[config.mk]
export PLATFORM = ihp-sg13g2
export DESIGN_NAME = video_block_track
export DESIGN_NICKNAME = d
export VERILOG_FILES = /design/src/rtl/video_block_track.sv
export SDC_FILE = /design/constraint.sdc
export NUM_CORES = 1
export LEC_CHECK = 0
export ABC_CLOCK_PERIOD_IN_PS = 3800
export BUFFER_PORTS_ARGS = -buffer_cell sg13g2_buf_4
export CAP_MARGIN = 30
export CORE_MARGIN = 25
export CORE_UTILIZATION = 60
export DETAILED_ROUTE_END_ITERATION = 7
export GPL_ROUTABILITY_DRIVEN = 0
export GPL_TIMING_DRIVEN = 0
export PLACE_DENSITY = 0.88
export SLEW_MARGIN = 20
export SYNTH_ARGS = -nofsm -noshare
export SYNTH_HDL_FRONTEND = slang
export SYNTH_SLANG_ARGS = --single-unit
[constraint.sdc]
create_clock -name pixel_clk -period 3.8 [get_ports pixel_clk]
set_clock_uncertainty 0.05 [all_clocks]
set_input_delay 0.19 -clock pixel_clk [delete_from_list [all_inputs] [get_ports pixel_clk]]
set_output_delay 0.19 -clock pixel_clk [all_outputs]
set_load 0.03 [all_outputs]
[src/rtl/video_block_track.sv]
// rtl/video_block_track.sv - moving-block video sink: resolution check, block bbox, motion; option macro VBT_COLOR_TOL_EN
module video_block_track #(
  parameter int          H_DISP           = 1920,
  parameter int          V_DISP           = 1080,
  parameter bit          VS_POL           = 1'b1,
  parameter logic [23:0] MOVE_BLOCK_COLOR = 24'hffc0cb,
  parameter int          COLOR_TOL        = 8
) (
  input  logic        pixel_clk,
  input  logic        sys_rst,
  input  logic        video_hs,
  input  logic        video_vs,
  input  logic        video_de,
  input  logic [23:0] video_rgb,
  output logic        frame_valid,
  output logic [10:0] h_active,
  output logic [10:0] v_active,
  output logic        fmt_err,
  output logic        blk_found,
  output logic [10:0] blk_x_min,
  output logic [10:0] blk_x_max,
  output logic [10:0] blk_y_min,
  output logic [10:0] blk_y_max,
  output logic [11:0] blk_dx,
  output logic [11:0] blk_dy
);

  localparam logic [10:0] CNT_MAX = 11'h7ff;

  typedef enum logic [1:0] {IDLE, ACTIVE, REPORT} state_t;

  state_t      state, state_nx;
  logic        vs_act_r, vs_act_d, de_r, de_d, hs_unused_r;
  logic [23:0] rgb_r;
  logic        vs_edge, de_fall, pix_match;
  logic [10:0] x_cnt, y_cnt;

  logic [10:0] h_acc, v_acc, xmin_acc, xmax_acc, ymin_acc, ymax_acc;
  logic        err_acc, found_acc;
  logic [10:0] h_nx, v_nx, xmin_nx, xmax_nx, ymin_nx, ymax_nx;
  logic        err_nx, found_nx;

  logic        prev_found;
  logic [10:0] prev_x, prev_y;

  // Input register stage; vs is reduced to "active level" before edge detection
  always_ff @(posedge pixel_clk) begin
    if (sys_rst) begin
      vs_act_r    <= 1'b0;
      vs_act_d    <= 1'b0;
      de_r        <= 1'b0;
      de_d        <= 1'b0;
      rgb_r       <= '0;
      hs_unused_r <= 1'b0;
    end else begin
      vs_act_r    <= (video_vs == VS_POL);
      vs_act_d    <= vs_act_r;
      de_r        <= video_de;
      de_d        <= de_r;
      rgb_r       <= video_rgb;
      hs_unused_r <= video_hs;
    end
  end

  assign vs_edge = vs_act_r & ~vs_act_d;
  assign de_fall = de_d & ~de_r;

`ifdef VBT_COLOR_TOL_EN
  function automatic logic chan_ok(input logic [7:0] a, input logic [7:0] b);
    logic [8:0] d;
    d = ({1'b0, a} >= {1'b0, b}) ? ({1'b0, a} - {1'b0, b}) : ({1'b0, b} - {1'b0, a});
    return (d <= 9'(COLOR_TOL));
  endfunction

  assign pix_match = de_r
                   && chan_ok(rgb_r[23:16], MOVE_BLOCK_COLOR[23:16])
                   && chan_ok(rgb_r[15:8],  MOVE_BLOCK_COLOR[15:8])
                   && chan_ok(rgb_r[7:0],   MOVE_BLOCK_COLOR[7:0]);
`else
  localparam int color_tol_unused = COLOR_TOL;
  assign pix_match = de_r && (rgb_r == MOVE_BLOCK_COLOR);
`endif

  // Pixel column and line counters, saturating so oversized frames never wrap
  always_ff @(posedge pixel_clk) begin
    if (sys_rst) begin
      x_cnt <= '0;
      y_cnt <= '0;
    end else begin
      if (de_fall)
        x_cnt <= '0;
      else if (de_r && x_cnt != CNT_MAX)
        x_cnt <= x_cnt + 11'd1;
      if (vs_edge)
        y_cnt <= '0;
      else if (de_fall && y_cnt != CNT_MAX)
        y_cnt <= y_cnt + 11'd1;
    end
  end

  // Frame state: IDLE until the first full frame starts, REPORT lasts one cycle
  always_ff @(posedge pixel_clk) begin
    if (sys_rst) state <= IDLE;
    else         state <= state_nx;
  end

  // Next-state logic
  always_comb begin
    state_nx = state;
    case (state)
      IDLE:    if (vs_edge) state_nx = ACTIVE;
      ACTIVE:  if (vs_edge) state_nx = REPORT;
      REPORT:  state_nx = ACTIVE;
      default: state_nx = IDLE;
    endcase
  end

  // Accumulator update; outside ACTIVE the base is a fresh frame so a pixel in
  // the REPORT cycle lands in the new frame
  always_comb begin
    h_nx     = h_acc;
    v_nx     = v_acc;
    err_nx   = err_acc;
    found_nx = found_acc;
    xmin_nx  = xmin_acc;
    xmax_nx  = xmax_acc;
    ymin_nx  = ymin_acc;
    ymax_nx  = ymax_acc;
    if (state != ACTIVE) begin
      h_nx     = '0;
      v_nx     = '0;
      err_nx   = 1'b0;
      found_nx = 1'b0;
      xmin_nx  = '0;
      xmax_nx  = '0;
      ymin_nx  = '0;
      ymax_nx  = '0;
    end
    if (de_fall) begin
      if (v_nx == '0)
        h_nx = x_cnt;
      else if (x_cnt != h_nx)
        err_nx = 1'b1;
      if (v_nx != CNT_MAX)
        v_nx = v_nx + 11'd1;
    end
    if (pix_match) begin
      if (!found_nx) begin
        xmin_nx = x_cnt;
        xmax_nx = x_cnt;
        ymin_nx = y_cnt;
        ymax_nx = y_cnt;
      end else begin
        if (x_cnt < xmin_nx) xmin_nx = x_cnt;
        if (x_cnt > xmax_nx) xmax_nx = x_cnt;
        if (y_cnt < ymin_nx) ymin_nx = y_cnt;
        if (y_cnt > ymax_nx) ymax_nx = y_cnt;
      end
      found_nx = 1'b1;
    end
  end

  // Accumulator registers
  always_ff @(posedge pixel_clk) begin
    if (sys_rst) begin
      h_acc     <= '0;
      v_acc     <= '0;
      err_acc   <= 1'b0;
      found_acc <= 1'b0;
      xmin_acc  <= '0;
      xmax_acc  <= '0;
      ymin_acc  <= '0;
      ymax_acc  <= '0;
    end else begin
      h_acc     <= h_nx;
      v_acc     <= v_nx;
      err_acc   <= err_nx;
      found_acc <= found_nx;
      xmin_acc  <= xmin_nx;
      xmax_acc  <= xmax_nx;
      ymin_acc  <= ymin_nx;
      ymax_acc  <= ymax_nx;
    end
  end

  // Result latch, motion against the previously reported frame
  always_ff @(posedge pixel_clk) begin
    if (sys_rst) begin
      frame_valid <= 1'b0;
      h_active    <= '0;
      v_active    <= '0;
      fmt_err     <= 1'b0;
      blk_found   <= 1'b0;
      blk_x_min   <= '0;
      blk_x_max   <= '0;
      blk_y_min   <= '0;
      blk_y_max   <= '0;
      blk_dx      <= '0;
      blk_dy      <= '0;
      prev_found  <= 1'b0;
      prev_x      <= '0;
      prev_y      <= '0;
    end else begin
      frame_valid <= 1'b0;
      if (state == REPORT) begin
        frame_valid <= 1'b1;
        h_active    <= h_acc;
        v_active    <= v_acc;
        fmt_err     <= err_acc || (h_acc != 11'(H_DISP)) || (v_acc != 11'(V_DISP));
        blk_found   <= found_acc;
        blk_x_min   <= xmin_acc;
        blk_x_max   <= xmax_acc;
        blk_y_min   <= ymin_acc;
        blk_y_max   <= ymax_acc;
        if (found_acc && prev_found) begin
          blk_dx <= {1'b0, xmin_acc} - {1'b0, prev_x};
          blk_dy <= {1'b0, ymin_acc} - {1'b0, prev_y};
        end else begin
          blk_dx <= '0;
          blk_dy <= '0;
        end
        prev_found <= found_acc;
        prev_x     <= xmin_acc;
        prev_y     <= ymin_acc;
      end
    end
  end

endmodule

[ihp-sg13g2_excerpts/config.mk]
# From ihp-sg13g2/config.mk (excerpt)
# A value set with ?= is a default, which the design's own settings replace.
export DONT_USE_CELLS += \
sg13g2_lgcp_1 \
sg13g2_sighold \
sg13g2_slgcp_1 \
sg13g2_dfrbp_2
export CORE_MARGIN ?= 17.5
export PLACE_DENSITY ?= 0.65
export MIN_ROUTING_LAYER    ?= Metal2
export MAX_ROUTING_LAYER    ?= Metal5
[ihp-sg13g2_excerpts/tech.lef]
# From ihp-sg13g2/lef/sg13g2_tech.lef (excerpt)
LAYER Metal1
  TYPE ROUTING ;
  DIRECTION HORIZONTAL ;
  PITCH 0.42 ;
  WIDTH 0.16 ;
END Metal1
LAYER Metal2
  TYPE ROUTING ;
  DIRECTION VERTICAL ;
  PITCH 0.48 ;
  WIDTH 0.20 ;
END Metal2
LAYER Metal3
  TYPE ROUTING ;
  DIRECTION HORIZONTAL ;
  PITCH 0.42 ;
  WIDTH 0.20 ;
END Metal3
LAYER Metal4
  TYPE ROUTING ;
  DIRECTION VERTICAL ;
  PITCH 0.48 ;
  WIDTH 0.20 ;
END Metal4
LAYER Metal5
  TYPE ROUTING ;
  DIRECTION HORIZONTAL ;
  PITCH 0.42 ;
  WIDTH 0.20 ;
END Metal5
# From ihp-sg13g2/lef/sg13g2_stdcell.lef (excerpt)
SITE CoreSite
  CLASS CORE ;
  SIZE 0.48 BY 3.78 ;
END CoreSite
[ihp-sg13g2_excerpts/setRC.tcl]
# From ihp-sg13g2/setRC.tcl (excerpt)
# Resistance in kohm and capacitance in pF, per um of wire. Final timing uses extracted values instead.
set_layer_rc -layer Metal2 -resistance 2.53519E-03 -capacitance 1.69121E-04
set_layer_rc -layer Metal3 -resistance 1.54329E-03 -capacitance 1.82832E-04
set_layer_rc -layer Metal4 -resistance 6.31424E-04 -capacitance 1.66454E-04
set_layer_rc -layer Metal5 -resistance 6.84051E-04 -capacitance 8.57431E-05
set_wire_rc -signal -resistance 2.07259E-03 -capacitance 1.73072E-04
set_wire_rc -clock -resistance 2.48603E-03 -capacitance 1.44812E-04
[ihp-sg13g2_excerpts/cells.lib]
/* Excerpt of the cell library that the flow read, with its values unchanged. It holds, for a
   selection of cell families, the type with the most instances after synthesis of run 1. It also
   covers part of the worst setup path after synthesis of run 1. Delay tables are given for some
   arcs of that path, cut to the rows and columns near its slews and loads. Where several tables fit
   an arc's edges, the slowest sets its delay; tables that set no delay on this path are left out.
   Other cells, attributes and tables are omitted. */
/* ihp-sg13g2/lib/sg13g2_stdcell_typ_1p20V_25C.lib */
library (sg13g2_stdcell_typ_1p20V_25C) {
  delay_model : table_lookup;
  capacitive_load_unit (1,pf);
  leakage_power_unit : "1pW";
  time_unit : "1ns";
  voltage_unit : "1V";
  nom_temperature : 25;
  nom_voltage : 1.2;
  operating_conditions (sg13g2_stdcell_typ_1p20V_25C) {
    process : 1;
    temperature : 25;
    voltage : 1.2;
  }
  lu_table_template (TIMING_DELAY_7x7ds1) {
    variable_1 : input_net_transition;
    variable_2 : total_output_net_capacitance;
  }
  cell (sg13g2_a21oi_1) {
    area : 9.072;
    cell_leakage_power : 114.477;
    pin (Y) {
      direction : "output";
      function : "!((A1*A2)+B1)";
    }
    pin (A1) {
      direction : "input";
      capacitance : 0.00301392;
      rise_capacitance : 0.00298592;
      fall_capacitance : 0.00304192;
    }
    pin (A2) {
      direction : "input";
      capacitance : 0.00304949;
      rise_capacitance : 0.00309582;
      fall_capacitance : 0.00300316;
    }
    pin (B1) {
      direction : "input";
      capacitance : 0.00287829;
      rise_capacitance : 0.0029488;
      fall_capacitance : 0.00280779;
    }
  }
  cell (sg13g2_a221oi_1) {
    area : 14.5152;
    pin (Y) {
      direction : "output";
      function : "!((A1*A2)+(B1*B2)+C1)";
      timing () {
        related_pin : "C1";
        timing_sense : negative_unate;
        timing_type : combinational;
        when : "(!A1 * !A2 * B1 * !B2)";
        cell_rise (TIMING_DELAY_7x7ds1) {
          index_1 ("0.0186, 0.0966, 0.174");
          index_2 ("0.001, 0.0234, 0.039");
          values ( \
            "0.0608354, 0.227885, 0.341697", \
            "0.0892334, 0.26018, 0.37449", \
            "0.109292, 0.292247, 0.406441" \
          );
        }
      }
    }
    pin (A1) {
      direction : "input";
      capacitance : 0.00296655;
      rise_capacitance : 0.00294125;
      fall_capacitance : 0.00299185;
    }
    pin (A2) {
      direction : "input";
      capacitance : 0.00300247;
      rise_capacitance : 0.00305076;
      fall_capacitance : 0.00295419;
    }
    pin (B1) {
      direction : "input";
      capacitance : 0.00292453;
      rise_capacitance : 0.00291621;
      fall_capacitance : 0.00293285;
    }
    pin (B2) {
      direction : "input";
      capacitance : 0.00302059;
      rise_capacitance : 0.00308525;
      fall_capacitance : 0.00295594;
    }
    pin (C1) {
      direction : "input";
      capacitance : 0.0028559;
      rise_capacitance : 0.00293337;
      fall_capacitance : 0.00277843;
    }
  }
  cell (sg13g2_buf_1) {
    area : 7.2576;
    cell_leakage_power : 110.317;
    pin (X) {
      direction : "output";
      function : "A";
    }
    pin (A) {
      direction : "input";
      capacitance : 0.00226339;
      rise_capacitance : 0.00229273;
      fall_capacitance : 0.00223405;
    }
  }
  cell (sg13g2_buf_4) {
    area : 14.5152;
    pin (X) {
      direction : "output";
      function : "A";
      timing () {
        related_pin : "A";
        timing_sense : positive_unate;
        timing_type : combinational;
        cell_fall (TIMING_DELAY_7x7ds1) {
          index_1 ("0.0186, 0.0966, 0.174");
          index_2 ("0.001, 0.0936, 0.156");
          values ( \
            "0.0624446, 0.126646, 0.162059", \
            "0.0998451, 0.165055, 0.200625", \
            "0.124525, 0.191821, 0.227359" \
          );
        }
      }
    }
    pin (A) {
      direction : "input";
      capacitance : 0.00370215;
      rise_capacitance : 0.0038592;
      fall_capacitance : 0.00354511;
    }
  }
  cell (sg13g2_dfrbpq_1) {
    area : 48.9888;
    cell_leakage_power : 510.516;
    pin (Q) {
      direction : "output";
      function : "IQ";
      timing () {
        related_pin : "CLK";
        timing_sense : non_unate;
        timing_type : rising_edge;
        cell_fall (TIMING_DELAY_7x7ds1) {
          index_1 ("0.0186, 0.0966");
          index_2 ("0.0234, 0.039, 0.0648");
          values ( \
            "0.209118, 0.243731, 0.300859", \
            "0.246853, 0.281603, 0.338701" \
          );
        }
      }
    }
    pin (CLK) {
      direction : "input";
      capacitance : 0.00276968;
      rise_capacitance : 0.00296935;
      fall_capacitance : 0.00253673;
    }
    pin (D) {
      direction : "input";
      capacitance : 0.00141962;
      rise_capacitance : 0.00140953;
      fall_capacitance : 0.00142972;
    }
    pin (RESET_B) {
      direction : "input";
      capacitance : 0.00508666;
      rise_capacitance : 0.00509659;
      fall_capacitance : 0.00507838;
    }
    ff (IQ,IQN) {
      clear : "RESET_B'";
      clocked_on : "CLK";
      next_state : "D";
    }
  }
  cell (sg13g2_nand2_1) {
    area : 7.2576;
    cell_leakage_power : 81.2456;
    pin (Y) {
      direction : "output";
      function : "!(A*B)";
    }
    pin (A) {
      direction : "input";
      capacitance : 0.00288593;
      rise_capacitance : 0.00292764;
      fall_capacitance : 0.00284422;
    }
    pin (B) {
      direction : "input";
      capacitance : 0.00297812;
      rise_capacitance : 0.00309603;
      fall_capacitance : 0.0028602;
    }
  }
  cell (sg13g2_nand2b_2) {
    area : 14.5152;
    pin (Y) {
      direction : "output";
      function : "!(!A_N*B)";
      timing () {
        related_pin : "A_N";
        timing_sense : positive_unate;
        timing_type : combinational;
        cell_fall (TIMING_DELAY_7x7ds1) {
          index_1 ("0.0186, 0.0966, 0.174");
          index_2 ("0.001, 0.0468");
          values ( \
            "0.0842136, 0.188233", \
            "0.122387, 0.226631", \
            "0.148539, 0.254066" \
          );
        }
      }
    }
    pin (A_N) {
      direction : "input";
      capacitance : 0.00219968;
      rise_capacitance : 0.00223209;
      fall_capacitance : 0.00216728;
    }
    pin (B) {
      direction : "input";
      capacitance : 0.00561566;
      rise_capacitance : 0.00570838;
      fall_capacitance : 0.00552294;
    }
  }
  cell (sg13g2_nor4_1) {
    area : 10.8864;
    pin (Y) {
      direction : "output";
      function : "!(A+B+C+D)";
      timing () {
        related_pin : "C";
        timing_sense : negative_unate;
        timing_type : combinational;
        cell_fall (TIMING_DELAY_7x7ds1) {
          index_1 ("0.174, 0.3294");
          index_2 ("0.001, 0.0234");
          values ( \
            "0.0762581, 0.164032", \
            "0.0988753, 0.218884" \
          );
        }
      }
    }
    pin (A) {
      direction : "input";
      capacitance : 0.00298675;
      rise_capacitance : 0.0029524;
      fall_capacitance : 0.00302109;
    }
    pin (B) {
      direction : "input";
      capacitance : 0.003003;
      rise_capacitance : 0.00299387;
      fall_capacitance : 0.00301212;
    }
    pin (C) {
      direction : "input";
      capacitance : 0.00297233;
      rise_capacitance : 0.00298617;
      fall_capacitance : 0.00295848;
    }
    pin (D) {
      direction : "input";
      capacitance : 0.00283259;
      rise_capacitance : 0.00292446;
      fall_capacitance : 0.00274073;
    }
  }
  cell (sg13g2_o21ai_1) {
    area : 9.072;
    pin (Y) {
      direction : "output";
      function : "!((A1+A2)*B1)";
      timing () {
        related_pin : "A1";
        timing_sense : negative_unate;
        timing_type : combinational;
        cell_fall (TIMING_DELAY_7x7ds1) {
          index_1 ("0.0186, 0.0966, 0.174, 0.3294");
          index_2 ("0.001, 0.0234, 0.039");
          values ( \
            "0.0463427, 0.141384, 0.206096", \
            "0.0732122, 0.176555, 0.241735", \
            "0.089886, 0.206298, 0.274053", \
            "0.11147, 0.254549, 0.329951" \
          );
        }
      }
    }
    pin (A1) {
      direction : "input";
      capacitance : 0.00337155;
      rise_capacitance : 0.00346418;
      fall_capacitance : 0.00327892;
    }
    pin (A2) {
      direction : "input";
      capacitance : 0.0033406;
      rise_capacitance : 0.00352754;
      fall_capacitance : 0.00315366;
    }
    pin (B1) {
      direction : "input";
      capacitance : 0.00320963;
      rise_capacitance : 0.00329962;
      fall_capacitance : 0.00311964;
    }
  }
  cell (sg13g2_or4_1) {
    area : 14.5152;
    pin (X) {
      direction : "output";
      function : "(A+B+C+D)";
      timing () {
        related_pin : "B";
        timing_sense : positive_unate;
        timing_type : combinational;
        cell_fall (TIMING_DELAY_7x7ds1) {
          index_1 ("0.0186, 0.0966");
          index_2 ("0.001, 0.0234");
          values ( \
            "0.181325, 0.268258", \
            "0.207851, 0.294941" \
          );
        }
      }
    }
    pin (A) {
      direction : "input";
      capacitance : 0.00258785;
      rise_capacitance : 0.00260102;
      fall_capacitance : 0.00257468;
    }
    pin (B) {
      direction : "input";
      capacitance : 0.00249715;
      rise_capacitance : 0.00253225;
      fall_capacitance : 0.00246206;
    }
    pin (C) {
      direction : "input";
      capacitance : 0.00246439;
      rise_capacitance : 0.00251537;
      fall_capacitance : 0.00241342;
    }
    pin (D) {
      direction : "input";
      capacitance : 0.00238229;
      rise_capacitance : 0.00248657;
      fall_capacitance : 0.00227801;
    }
  }
}
== The excerpt's cells in the synthesized netlist of run 1 ==
{| class="wikitable"
|+ Cells by type
! cell type !! count !! total area (sq um)
|-
| nand2_1 || 237 || 1720.1
|-
| dfrbpq_1 || 213 || 10434.6
|-
| a21oi_1 || 150 || 1360.8
|-
| buf_1 || 102 || 740.3
|-
| o21ai_1 || 79 || 716.7
|-
| a221oi_1 || 18 || 261.3
|-
| nor4_1 || 16 || 174.2
|-
| buf_4 || 10 || 145.2
|-
| or4_1 || 3 || 43.5
|-
| nand2b_2 || 1 || 14.5
|-
| other types (26) || 525 || 5178.7
|-
| total || 1354 || 20789.8
|}

== Slew, load and delay along the worst setup path after synthesis of run 1 ==
OpenSTA, ideal clock, no wires.

* Path kind: register to register
* Launch clock arrival: 0.0000 ns

{| class="wikitable"
|+ Arc by arc
! cell type !! pins !! edges !! input transition (ns) !! load capacitance (pF) !! cell delay (ns)
|-
| dfrbpq_1 || CLK -> Q || rise -> fall || 0.0000 || 0.0428 || 0.2432
|-
| nand2b_2 || A_N -> Y || fall -> fall || 0.1365 || 0.0060 || 0.1474
|-
| a221oi_1 || B1 -> Y || fall -> rise || 0.0364 || 0.0099 || 0.1820
|-
| o21ai_1 || A1 -> Y || rise -> fall || 0.1924 || 0.0136 || 0.1595
|-
| a21o_1 || A2 -> X || fall -> fall || 0.1147 || 0.0030 || 0.1426
|-
| a221oi_1 || B2 -> Y || fall -> rise || 0.0284 || 0.0035 || 0.1330
|-
| o21ai_1 || A1 -> Y || rise -> fall || 0.1133 || 0.0036 || 0.0889
|-
| buf_4 || A -> X || fall -> fall || 0.0508 || 0.0201 || 0.0912
|-
| a221oi_1 || C1 -> Y || fall -> rise || 0.0313 || 0.0120 || 0.1476
|-
| nor4_1 || C -> Y || rise -> fall || 0.2166 || 0.0025 || 0.0888
|-
| or4_1 || B -> X || fall -> fall || 0.0581 || 0.0014 || 0.1964
|}

* Data arrival time: 1.6206 ns
* Data required time: 3.6261 ns
* Slack: 2.0055 ns

==> out/metrics.csv, run 1 <==
stage;metric;value;unit
timing;Fin Hold WS;91.9;ps
yosys;YS warnings;1;
timing;Post-Route Setup TNS;0;ps
power_and_ir_drop;pwr/cell area;193;mW/mm^2
floorplanning;Initial Util;61.8;%
worst_setup_path;Critical Path RT;3920;ps
worst_setup_path;crit path DAT;2890;ps
route;Metal3 wire len;20.7;mm
clock_tree;clock buffer depth;3;
route;total number of vias;11000;
clock_tree;Post-CTS Setup Inserts;0;
floorplanning;die width;236;um
route;Post-Route WL;51.0;mm
yosys;Seq/Total Area, Yosys;50.2;%
floorplanning;Die Ht;236;um
worst_setup_path;CP Capture Type;register;
timing;worst slew pin tran;453;ps
worst_setup_path;CP max FO;8;
floorplanning;# rows;48;
grt;largest net degree at the start of global routing;9;
layout;nets@finish;1851;
route;residual DRC count;0;
route;ANT nets after route;0;
yosys;Synth Flop Type;dfrbpq_1;
route;DR pass1 iterations;5;
clock_tree;H-tree Lvls;2;
timing;unrepaired setup endpoints after global routing;no;
layout;max FFs per register;24;
clock_tree;TritonCTS clock tree;done;
grt;vias in the first global route;10800;
grt;GRT overflow;0;
timing;Max Slew Vio Count;0;
timing;period utilisation layout;72.9;%
route;top sig layer;Metal5;
layout;top flop regs;rgb_r (24), blk_dx (12), blk_dy (12);
power_and_ir_drop;peak supply drop;0.00360;V
clock_tree;clock sinks;213;
route;Initial DRC Count;868;
worst_setup_path;critical path class;reg -> reg;
clock_tree;Clock Latency Late Sink;310;ps
yosys;Synth Cell Area;0.0208;sq mm
clock_tree;CTS root buffer;buf_8;
layout;Layout area overhead;27.2;%
floorplanning;die area;0.0558;sq mm
timing;Period minus WS final;2770;ps
yosys;count of different cell masters after synthesis;36;
placed_design;PortBufs;119;
route;DRT Metal2 WL;26.7;mm
clock_tree;post-CTS sizing;0;
timing;Peak Freq;361;MHz
route;drt wl/cell;28.0;um
placed_design;Post-DP HPWL;38.5;mm
route;Metal4 routed WL;3.49;mm
timing;Final Setup Violations;0;
power_and_ir_drop;leakage;0.622;uW
yosys;Cells after Synth;1354;
timing;max-fanout violation count;0;
hold_path;worst hold path class;in -> reg;
yosys;Seq cells post-synth;213;
status;status;finished, final reports clean;
layout;layout cell share with drive strength beyond 1;9.71;%
floorplanning;Core Area;0.0336;sq mm
layout;most frequent cells in the layout;nand2_1 (237), dfrbpq_1 (213), tiehi (213);
grt;first-pass GRT wire length;78.4;mm
flow_run;Max Cap Viol;0;
layout;ant diodes;0;
worst_setup_path;Critical Path Start Type;register;
timing;Slew headroom;81.9;%
floorplanning;io pins;122;
clock_tree;hold buffers post-CTS;26;
clock_tree;CTS Buf Count;32;
floorplanning;tapcell count;0;
layout;Fillers;1412;
route;Vias/cell;6.04;
grt;GRT Util Overall;12.2;%
timing;Final Hold Violating Endpoints;0;
yosys;syn avg cell area;15.4;sq um
grt;initial antenna violation count;1;
layout;most common cell after layout, fill and taps aside;nand2_1;
layout;Top reg by flops;rgb_r;
clock_tree;clock-pin slew on the worst setup and hold paths;30;ps
metal layers:
| layer | track usage, % | vias up |
|---|---|---|
| Metal5 | 0 | - |
| Metal4 | 0.836 | 9 |
| Metal3 | 17.6 | 533 |
| Metal2 | 31.9 | 5022 |
| Metal1 | - | 5448 |
logic make-up (layout without fill, tap and decap cells):
| group | after synthesis | after routing | share of synthesized area, % |
|---|---|---|---|
| muxes | 10 | 10 | 0.873 |
| buffers and inverters | 182 | 438 | 6.57 |
| and+or+nand+nor | 594 | 594 | 24.3 |
| other | 1 | 213 | 0.0349 |
| DFF | 213 | 213 | 50.2 |
| xor gates and xnor gates | 66 | 66 | 4.61 |
| AOI/OAI and AO/OA | 288 | 288 | 13.4 |
through the flow:
stage	total power, uW	cell area [sq um]	setup slack (ps)	util [%]	std cells
floorplan	3170	22300	2010	-	1566
global placement	3220	24100	1780	71.6	1685
detailed placement	3240	24600	1140	73.2	1762
CTS	5060	26500	1100	78.7	1822
global route	5180	26500	853	78.7	1822
finish	5090	26500	1030	78.7	1822
cells in the mapped netlist (all sizes together), types with 17 or more instances:
cell type,n,share of area (%)
a21oi,150,6.5
a221oi,18,1.3
a22oi,37,1.9
buf,121,5.0
dfrbpq,213,50
inv,61,1.6
nand2,237,8.3
nand2b,34,1.5
nand3,41,1.8
nand3b,25,1.5
nand4,24,1.3
nor2,90,3.2
nor2b,66,2.9
nor3,31,1.4
nor4,17,0.94
o21ai,79,3.4
xnor2,52,3.6
worst paths after layout:
check,slack (ps),depth (start not counted),endpoint,startpoint
worst min register to register,240,2,blk_dy[8],blk_dy[8]
worst max-delay path,1030,14,h_acc[2],state[0]
worst max register to register,1030,14,h_acc[2],state[0]
worst min-delay path,90,2,frame_valid,sys_rst
critical path: stages, from the launching register on:
cell and delay [ps]:
dfrbpq_1 230, nor2b_1 150, buf_1 150, buf_1 230, buf_2 170, buf_1 250
buf_1 180, buf_1 200, buf_2 140, buf_1 190, a21o_1 150, buf_1 110
buf_1 190, nand3_1 140, a21oi_1 100
final cells by class:
class | instances | area [sq um] | area share (%)
sequential | 213 | 10400 | 39.4
clock buffer | 34 | 1410 | 5.34
buffer | 121 | 1030 | 3.90
tie | 213 | 1550 | 5.84
multi-input combinational | 958 | 8980 | 34.0
inverter | 61 | 334 | 1.26
timing repair buffer | 222 | 2710 | 10.2
report_power, final:
part           internal, uW  total (uW)  switching (uW)
Clock                  1180        1850             665
Sequential             3050        3060            6.22
Combinational          60.8         187             126
(Power assumes the default switching activity.)
==> run 2, diff against run 1 <==
--- a/config.mk
+++ b/config.mk
@@ -5,15 +5,16 @@
 export SDC_FILE = /design/constraint.sdc
 export NUM_CORES = 1
 export LEC_CHECK = 0
-export ABC_CLOCK_PERIOD_IN_PS = 3800
+export ABC_AREA = 1
+export ABC_CLOCK_PERIOD_IN_PS = 2400
 export BUFFER_PORTS_ARGS = -buffer_cell sg13g2_buf_4
 export CAP_MARGIN = 30
 export CORE_MARGIN = 25
-export CORE_UTILIZATION = 60
+export CORE_UTILIZATION = 53
 export DETAILED_ROUTE_END_ITERATION = 7
 export GPL_ROUTABILITY_DRIVEN = 0
 export GPL_TIMING_DRIVEN = 0
-export PLACE_DENSITY = 0.88
+export PLACE_DENSITY = 0.83
 export SLEW_MARGIN = 20
 export SYNTH_ARGS = -nofsm -noshare
 export SYNTH_HDL_FRONTEND = slang
==> constraint.sdc (replaced) <==
create_clock -name pixel_clk -period 2.4 [get_ports pixel_clk]
set_clock_uncertainty 0.05 [all_clocks]
set_input_delay 0.12 -clock pixel_clk [delete_from_list [all_inputs] [get_ports pixel_clk]]
set_output_delay 0.12 -clock pixel_clk [all_outputs]
set_load 0.03 [all_outputs]
==> run 2 against run 1 <==
Compared with the run above: design area decreased by 2.0%; area after synthesis is 2.5% lower; largest power group unchanged; sequential power is 60% higher; setup slack worse by 870 ps; worst hold slack worse by 42 ps; first-iteration DRC count shrank 8.9%; synthesized cell count increased by 2.8%; clock-buffer cell count unchanged; routed wire length down 9.4%; highest routed layer unchanged; utilization is 9.7 points lower; via count is 3.2% lower; power up 60%.
==> out/metrics.csv, run 2 <==
stage;metric;value;unit;change
status;status;finished, final reports clean;;
flow_run;Max Cap Viol;0;;unchanged
yosys;Seq/Total Area, Yosys;51.5;%;+1.3 points
route;drt wl/cell;24.9;um;-11%
route;Initial DRC Count;791;;-8.9%
yosys;YS warnings;1;;unchanged
floorplanning;io pins;122;;unchanged
timing;unrepaired setup endpoints after global routing;no;;
floorplanning;# rows;51;;+6.3%
grt;initial antenna violation count;0;;-1
route;Post-Route WL;46.2;mm;-9.4%
worst_setup_path;CP Capture Type;register;;
yosys;most common cell in the netlist;dfrbpq_1;;
floorplanning;die area;0.0603;sq mm;+8.2%
placed_design;PortBufs;119;;unchanged
floorplanning;Core Area;0.0376;sq mm;+12%
timing;Final Hold Violating Endpoints;0;;unchanged
yosys;Synth Flop Type;dfrbpq_1;;
clock_tree;CTS Buf Count;32;;unchanged
power_and_ir_drop;peak supply drop;0.0147;V;+310%
grt;vias in the first global route;10300;;-5.0%
yosys;Synth top area share;51.5;%;+1.3 points
layout;top flop regs;rgb_r (24), blk_dx (12), blk_dy (12);;
timing;Post-Route Setup TNS;0;ps;unchanged
floorplanning;Initial Util;54.0;%;-7.9 points
timing;Slew headroom;85.4;%;+3.4 points
layout;Layout area overhead;27.9;%;
layout;nets@finish;1882;;+1.7%
power_and_ir_drop;pwr/cell area;314;mW/mm^2;+63%
grt;first-pass GRT wire length;70.9;mm;-9.6%
route;DR pass1 iterations;5;;unchanged
power_and_ir_drop;leakage;0.893;uW;+43%
placed_design;Area after DPL;0.0240;sq mm;-2.4%
grt;GRT overflow;0;;unchanged
floorplanning;Die Ht;246;um;+4.0%
route;total number of vias;10700;;-3.2%
power_and_ir_drop;P_sw;1280;uW;+60%
floorplanning;die width;246;um;+4.0%
layout;most frequent cells in the layout;dfrbpq_1 (213), tiehi (213), nand2_1 (210);;
layout;ant diodes;0;;unchanged
route;ANT nets after route;0;;unchanged
yosys;syn avg cell area;14.6;sq um;-5.1%
power_and_ir_drop;Seq pwr share;60.0;%;about the same
hold_path;worst hold path class;in -> reg;;
clock_tree;clock sinks;213;;unchanged
yosys;Synth area leaders;dfrbpq_1 (51%), nand2_1 (7.6%), a21oi_1 (7.2%);;
clock_tree;TritonCTS clock tree;done;;
layout;Non-Filler Instances;1853;;+1.7%
worst_setup_path;CP max FO;8;;unchanged
timing;worst slew pin tran;367;ps;-85.4 ps
clock_tree;CTS root buffer;buf_8;;
layout;layout cell share with drive strength beyond 1;11.5;%;+1.8 points
yosys;Seq cells post-synth;213;;unchanged
placed_design;Post-DP HPWL;36.7;mm;-4.6%
yosys;largest area contributor in the netlist;dfrbpq_1;;
placed_design;Cells after DPL;1791;;+1.6%
clock_tree;clock buffer depth;3;;unchanged
power_and_ir_drop;P_int;6880;uW;+60%
yosys;count of different cell masters after synthesis;33;;-8.3%
clock_tree;clock-pin slew on the worst setup and hold paths;30;ps;about the same
timing;period utilisation layout;93.2;%;+20 points
layout;Top reg by flops;rgb_r;;
timing;Fin Hold WS;50.0;ps;-41.9 ps
yosys;synth cell count leaders;dfrbpq_1 (213), nand2_1 (211), inv_1 (164);;
clock_tree;Clock Latency Late Sink;310;ps;about the same
timing;Period minus WS final;2240;ps;-532 ps
yosys;Cells after Synth;1392;;+2.8%
layout;max FFs per register;24;;unchanged
worst_setup_path;critical path class;reg -> reg;;
power_and_ir_drop;part of the power in the clock network;35.4;%;-0.8 points
route;Vias/cell;5.76;;-4.8%
grt;GRT Util Overall;9.90;%;-2.3 points
timing;max-fanout violation count;0;;unchanged
layout;Final Cell Area;0.0259;sq mm;-2.0%
power_and_ir_drop;Pwr Total;8160;uW;+60%
worst_setup_path;Critical Path RT;2530;ps;-1390 ps
worst_setup_path;crit path DAT;2370;ps;-520 ps
floorplanning;tapcell count;0;;unchanged
timing;Peak Freq;447;MHz;+24%
timing;Final Setup Violations;0;;unchanged
grt;largest net degree at the start of global routing;9;;unchanged
worst_setup_path;Critical Path Start Type;register;;
clock_tree;H-tree Lvls;2;;unchanged
yosys;Synth Cell Area;0.0203;sq mm;-2.5%
power_and_ir_drop;switching part of the total;15.6;%;about the same
route;residual DRC count;0;;unchanged
timing;Max Slew Vio Count;0;;unchanged
power_and_ir_drop;Logic pwr share;4.6;%;+0.9 points
run 2: changes by cell type after synthesis, sizes merged, moves of 28 or more:
cell	before	now
buf	121	81
inv	61	171
nor2	90	150
nor3	31	60
o21ai	79	124
xnor2	52	24
run 2: cell type report:
class / count / area, sq um
Clock buffer: 34 / 1410
Buffer: 81 / 724
Timing Repair Buffer: 215 / 2690
Sequential cell: 213 / 10400
Inverter: 171 / 951
Tie cell: 213 / 1550
Multi-Input combinational cell: 926 / 8180
Fill cell: 1786 / 11600
run 2: per-stage QoR:
stage / util [%] / setup WS, ps
2_1_floorplan: - / 834
3_3_place_gp: 62.7 / 488
3_5_place_dp: 64.0 / -280
4_1_cts: 68.9 / 40.4
5_1_grt: 69.0 / 10.1
6_report: 69.0 / 163
run 2: what timing repair did:
action / in CTS / in global routing
pin swaps: 0 / 1
hold buffers: 26 / 0
endpoints found under the hold margin: 26 / 0
endpoints found under the setup margin: 41 / 41
setup buffers: 0 / 2
resized for setup: 6 / 8
run 2: critical path, cell delays in order, from the launching register on:
cell,delay (ps)
dfrbpq_1,210
inv_1,80
nor2_2,120
buf_8,100
buf_4,120
buf_8,90
buf_4,120
buf_8,90
buf_4,120
nand2_2,80
nor2_2,70
inv_2,40
nor2_2,70
inv_2,50
nor2_2,60
inv_2,40
nor2_2,100
nand3_1,100
buf_4,100
buf_1,200
a21oi_2,100
run 2: path summary, 6_finish.rpt:
check / from / end / slack (ps) / cells after the start
worst max register to register: state[0] / v_acc[9] / 160 / 20
worst min-delay path: sys_rst / y_cnt[0] / 50 / 4
worst min register to register: h_active[3] / h_active[3] / 240 / 2
worst max-delay path: state[0] / v_acc[9] / 160 / 20
run 2: logic make-up after synthesis:
| group | share of synthesized area [%] |
|---|---|
| XOR/XNOR | 1.86 |
| flip-flops | 51.5 |
| buffers and inverters | 8.26 |
| AO/OA/AOI/OAI | 14.8 |
| AND/OR/NAND/NOR | 23.6 |
| other | 0.0358 |
run 2: metal layers:
layer,GRT usage [%],wire (um),up-vias
Metal5,0,55,-
Metal4,0.212,2850,12
Metal3,15.6,20000,481
Metal2,24.8,23300,4755
Metal1,-,-,5417
run 2: power by group through the flow:
stage          clock network, uW  registers, uW  logic [uW]
3_5_place_dp                   0           4930         331
6_report                    2890           4890         375
4_1_cts                     2900           4890         360
2_1_floorplan                  0           4950         180
5_1_grt                     3030           4890         412
3_3_place_gp                   0           4930         304
==> run 3, diff against run 2 <==
--- a/config.mk
+++ b/config.mk
@@ -14,6 +14,7 @@
 export DETAILED_ROUTE_END_ITERATION = 7
 export GPL_ROUTABILITY_DRIVEN = 0
 export GPL_TIMING_DRIVEN = 0
+export MAX_ROUTING_LAYER = Metal4
 export PLACE_DENSITY = 0.83
 export SLEW_MARGIN = 20
 export SYNTH_ARGS = -nofsm -noshare
==> run 3 against run 2 <==
Compared with the run above: register-to-register slack about the same; global-route usage increased by 3.8 points; utilization about the same; critical path depth unchanged; sequential power about the same; non-clock buffer count increased by 2; critical endpoint unchanged; largest cell class unchanged; largest power group unchanged; highest routed layer is now Metal4.
==> out/metrics.csv, run 3 (synthesis gave the netlist of run 2 again) <==
stage;metric;value;unit;change
floorplanning;# rows;51;;unchanged
power_and_ir_drop;peak supply drop;0.0146;V;-0.43%
hold_path;endpoint of the worst hold path;y_cnt[0];;
worst_setup_path;crit path DAT;2370;ps;about the same
layout;Fillers;1784;;-0.11%
clock_tree;CTS root buffer;buf_8;;
clock_tree;clock buffer depth;3;;unchanged
worst_setup_path;CP max FO;8;;unchanged
power_and_ir_drop;part of the power in the clock network;35.4;%;about the same
layout;Top reg by flops;rgb_r;;
worst_setup_path;R2R Setup Slk;160;ps;about the same
layout;layout cell share with drive strength beyond 1;11.5;%;-0.066 points
timing;period utilisation layout;93.5;%;+0.31 points
worst_setup_path;Critical Path Start Type;register;;
power_and_ir_drop;Seq pwr share;60.0;%;about the same
clock_tree;Clock Latency Late Sink;310;ps;about the same
route;drt wl/cell;24.9;um;about the same
route;total number of vias;10600;;-0.71%
timing;Slew headroom;86.1;%;+0.77 points
floorplanning;Die Ht;246;um;unchanged
placed_design;PortBufs;119;;unchanged
clock_tree;CTS Buf Count;32;;unchanged
power_and_ir_drop;leakage;0.893;uW;about the same
worst_setup_path;CP Capture Type;register;;
layout;max FFs per register;24;;unchanged
hold_path;hold_sp;sys_rst;;
route;Vias/cell;5.71;;-0.82%
clock_tree;TritonCTS clock tree;done;;
layout;top flop regs;rgb_r (24), blk_dx (12), blk_dy (12);;
timing;worst slew pin tran;348;ps;-19.3 ps
worst_setup_path;R2R cell count;20;;unchanged
grt;GRT Util Overall;13.7;%;+3.8 points
floorplanning;Initial Util;54.0;%;unchanged
route;DR pass1 iterations;5;;unchanged
route;ANT nets after route;0;;unchanged
floorplanning;tapcell count;0;;unchanged
worst_setup_path;RR Startpoint;state[0];;
clock_tree;clock sinks;213;;unchanged
hold_path;worst hold path class;in -> reg;;
floorplanning;die area;0.0603;sq mm;unchanged
clock_tree;H-tree Lvls;2;;unchanged
power_and_ir_drop;switching part of the total;15.6;%;-0.042 points
route;Metal4 routed WL;2.66;mm;-6.8%
power_and_ir_drop;Logic pwr share;4.6;%;about the same
placed_design;Post-DP HPWL;36.7;mm;unchanged
worst_setup_path;Critical Path RT;2530;ps;about the same
power_and_ir_drop;pwr/cell area;314;mW/mm^2;about the same
grt;vias in the first global route;10300;;+0.34%
power_and_ir_drop;P_int;6880;uW;about the same
route;Metal3 wire len;20.1;mm;+0.43%
timing;Post-Route Setup TNS;0;ps;unchanged
grt;first-pass GRT wire length;71.2;mm;+0.43%
floorplanning;io pins;122;;unchanged
route;residual DRC count;0;;unchanged
worst_setup_path;Worst setup startpoint;state[0];;
grt;initial antenna violation count;0;;unchanged
floorplanning;Core Area;0.0376;sq mm;unchanged
layout;ant diodes;0;;unchanged
flow_run;Max Cap Viol;0;;unchanged
timing;Peak Freq;445;MHz;-0.34%
layout;Layout area overhead;27.9;%;about the same
route;Initial DRC Count;756;;-4.4%
route;DRT Metal2 WL;23.5;mm;+0.88%
layout;nets@finish;1884;;+0.11%
timing;Final Hold Violating Endpoints;0;;unchanged
status;status;finished, final reports clean;;
power_and_ir_drop;P_sw;1270;uW;-0.31%
route;Post-Route WL;46.3;mm;about the same
worst_setup_path;critical path class;reg -> reg;;
layout;most frequent cells in the layout;dfrbpq_1 (213), tiehi (213), nand2_1 (210);;
hold_path;Worst Hold Depth;4;;unchanged
layout;Non-Filler Instances;1855;;+0.11%
worst_setup_path;RR Endpoint;v_acc[9];;
timing;Max Slew Vio Count;0;;unchanged
placed_design;Cells after DPL;1791;;unchanged
grt;GRT overflow;0;;unchanged
floorplanning;die width;246;um;unchanged
timing;max-fanout violation count;0;;unchanged
clock_tree;clock-pin slew on the worst setup and hold paths;30;ps;about the same
timing;Period minus WS final;2240;ps;+7.52 ps
grt;largest net degree at the start of global routing;9;;unchanged
timing;Final Setup Violations;0;;unchanged
==> run 3: critical path, stage by stage (launching register included) <==
cell and delay [ps]:
dfrbpq_1 210, inv_1 80, nor2_2 120, buf_8 100
buf_4 120, buf_8 90, buf_4 120, buf_8 90
buf_4 120, nand2_2 90, nor2_2 70, inv_2 40
nor2_2 70, inv_2 50, nor2_2 60, inv_2 40
nor2_2 100, nand3_1 100, buf_4 100, buf_1 200
a21oi_2 100
==> run 3: what timing repair did <==
action | CTS | global route
setup endpoints to repair | 41 | 41
resized for setup | 6 | 6
hold buffers | 26 | 0
endpoints found under the hold margin | 26 | 0
setup buffers | 0 | 4
pin swaps | 0 | 1
==> run 3: power groups by stage <==
| stage | Sequential (uW) | Combinational (uW) | Clock, uW |
|---|---|---|---|
| floorplan | 4950 | 180 | 0 |
| global placement | 4930 | 304 | 0 |
| detailed placement | 4930 | 331 | 0 |
| CTS | 4890 | 360 | 2900 |
| global route | 4890 | 412 | 3040 |
| finish | 4890 | 375 | 2880 |
==> run 3: through the flow <==
| stage | worst slack, ps | hold WS, ps | utilization [%] | total power (uW) | cell area (sq um) |
|---|---|---|---|---|---|
| 4_1_cts | 40.4 | 28.7 | 68.9 | 8160 | 25900 |
| 6_report | 155 | 49.0 | 69.0 | 8150 | 25900 |
| 2_1_floorplan | 834 | 160 | - | 5130 | 21800 |
| 5_1_grt | -1.16 | 36.0 | 69.0 | 8340 | 25900 |
| 3_5_place_dp | -280 | 224 | 64.0 | 5260 | 24000 |
| 3_3_place_gp | 488 | 224 | 62.7 | 5230 | 23500 |
==> run 3: final cells by class <==
class                      count  area (sq um)  area share (%)
tie                          213          1550            5.96
clock buffer                  34          1410            5.44
buffer                        81           724            2.79
multi-input combinational    926          8170            31.5
timing repair buffer         217          2700            10.4
sequential                   213         10400            40.2
inverter                     171           951            3.67
==> run 3: how the worst max path moves through the flow <==
stage             endpoint  slack, ps  depth (start not counted)
6_report          v_acc[9]        160                         20
5_1_grt        xmax_acc[6]         -1                         20
4_1_cts           v_acc[9]         40                         20
3_5_place_dp      v_acc[9]       -280                         20
3_3_place_gp   xmin_acc[0]        490                         12
2_1_floorplan     v_acc[9]        830                         18
==> run 3: routing by layer <==
| metal | up-vias | part of all wire (%) | track usage, % |
|---|---|---|---|
| Metal5 | - | 0 | - |
| Metal4 | 0 | 5.8 | 0.276 |
| Metal3 | 439 | 43 | 15.5 |
| Metal2 | 4724 | 51 | 24.8 |
| Metal1 | 5426 | - | - |
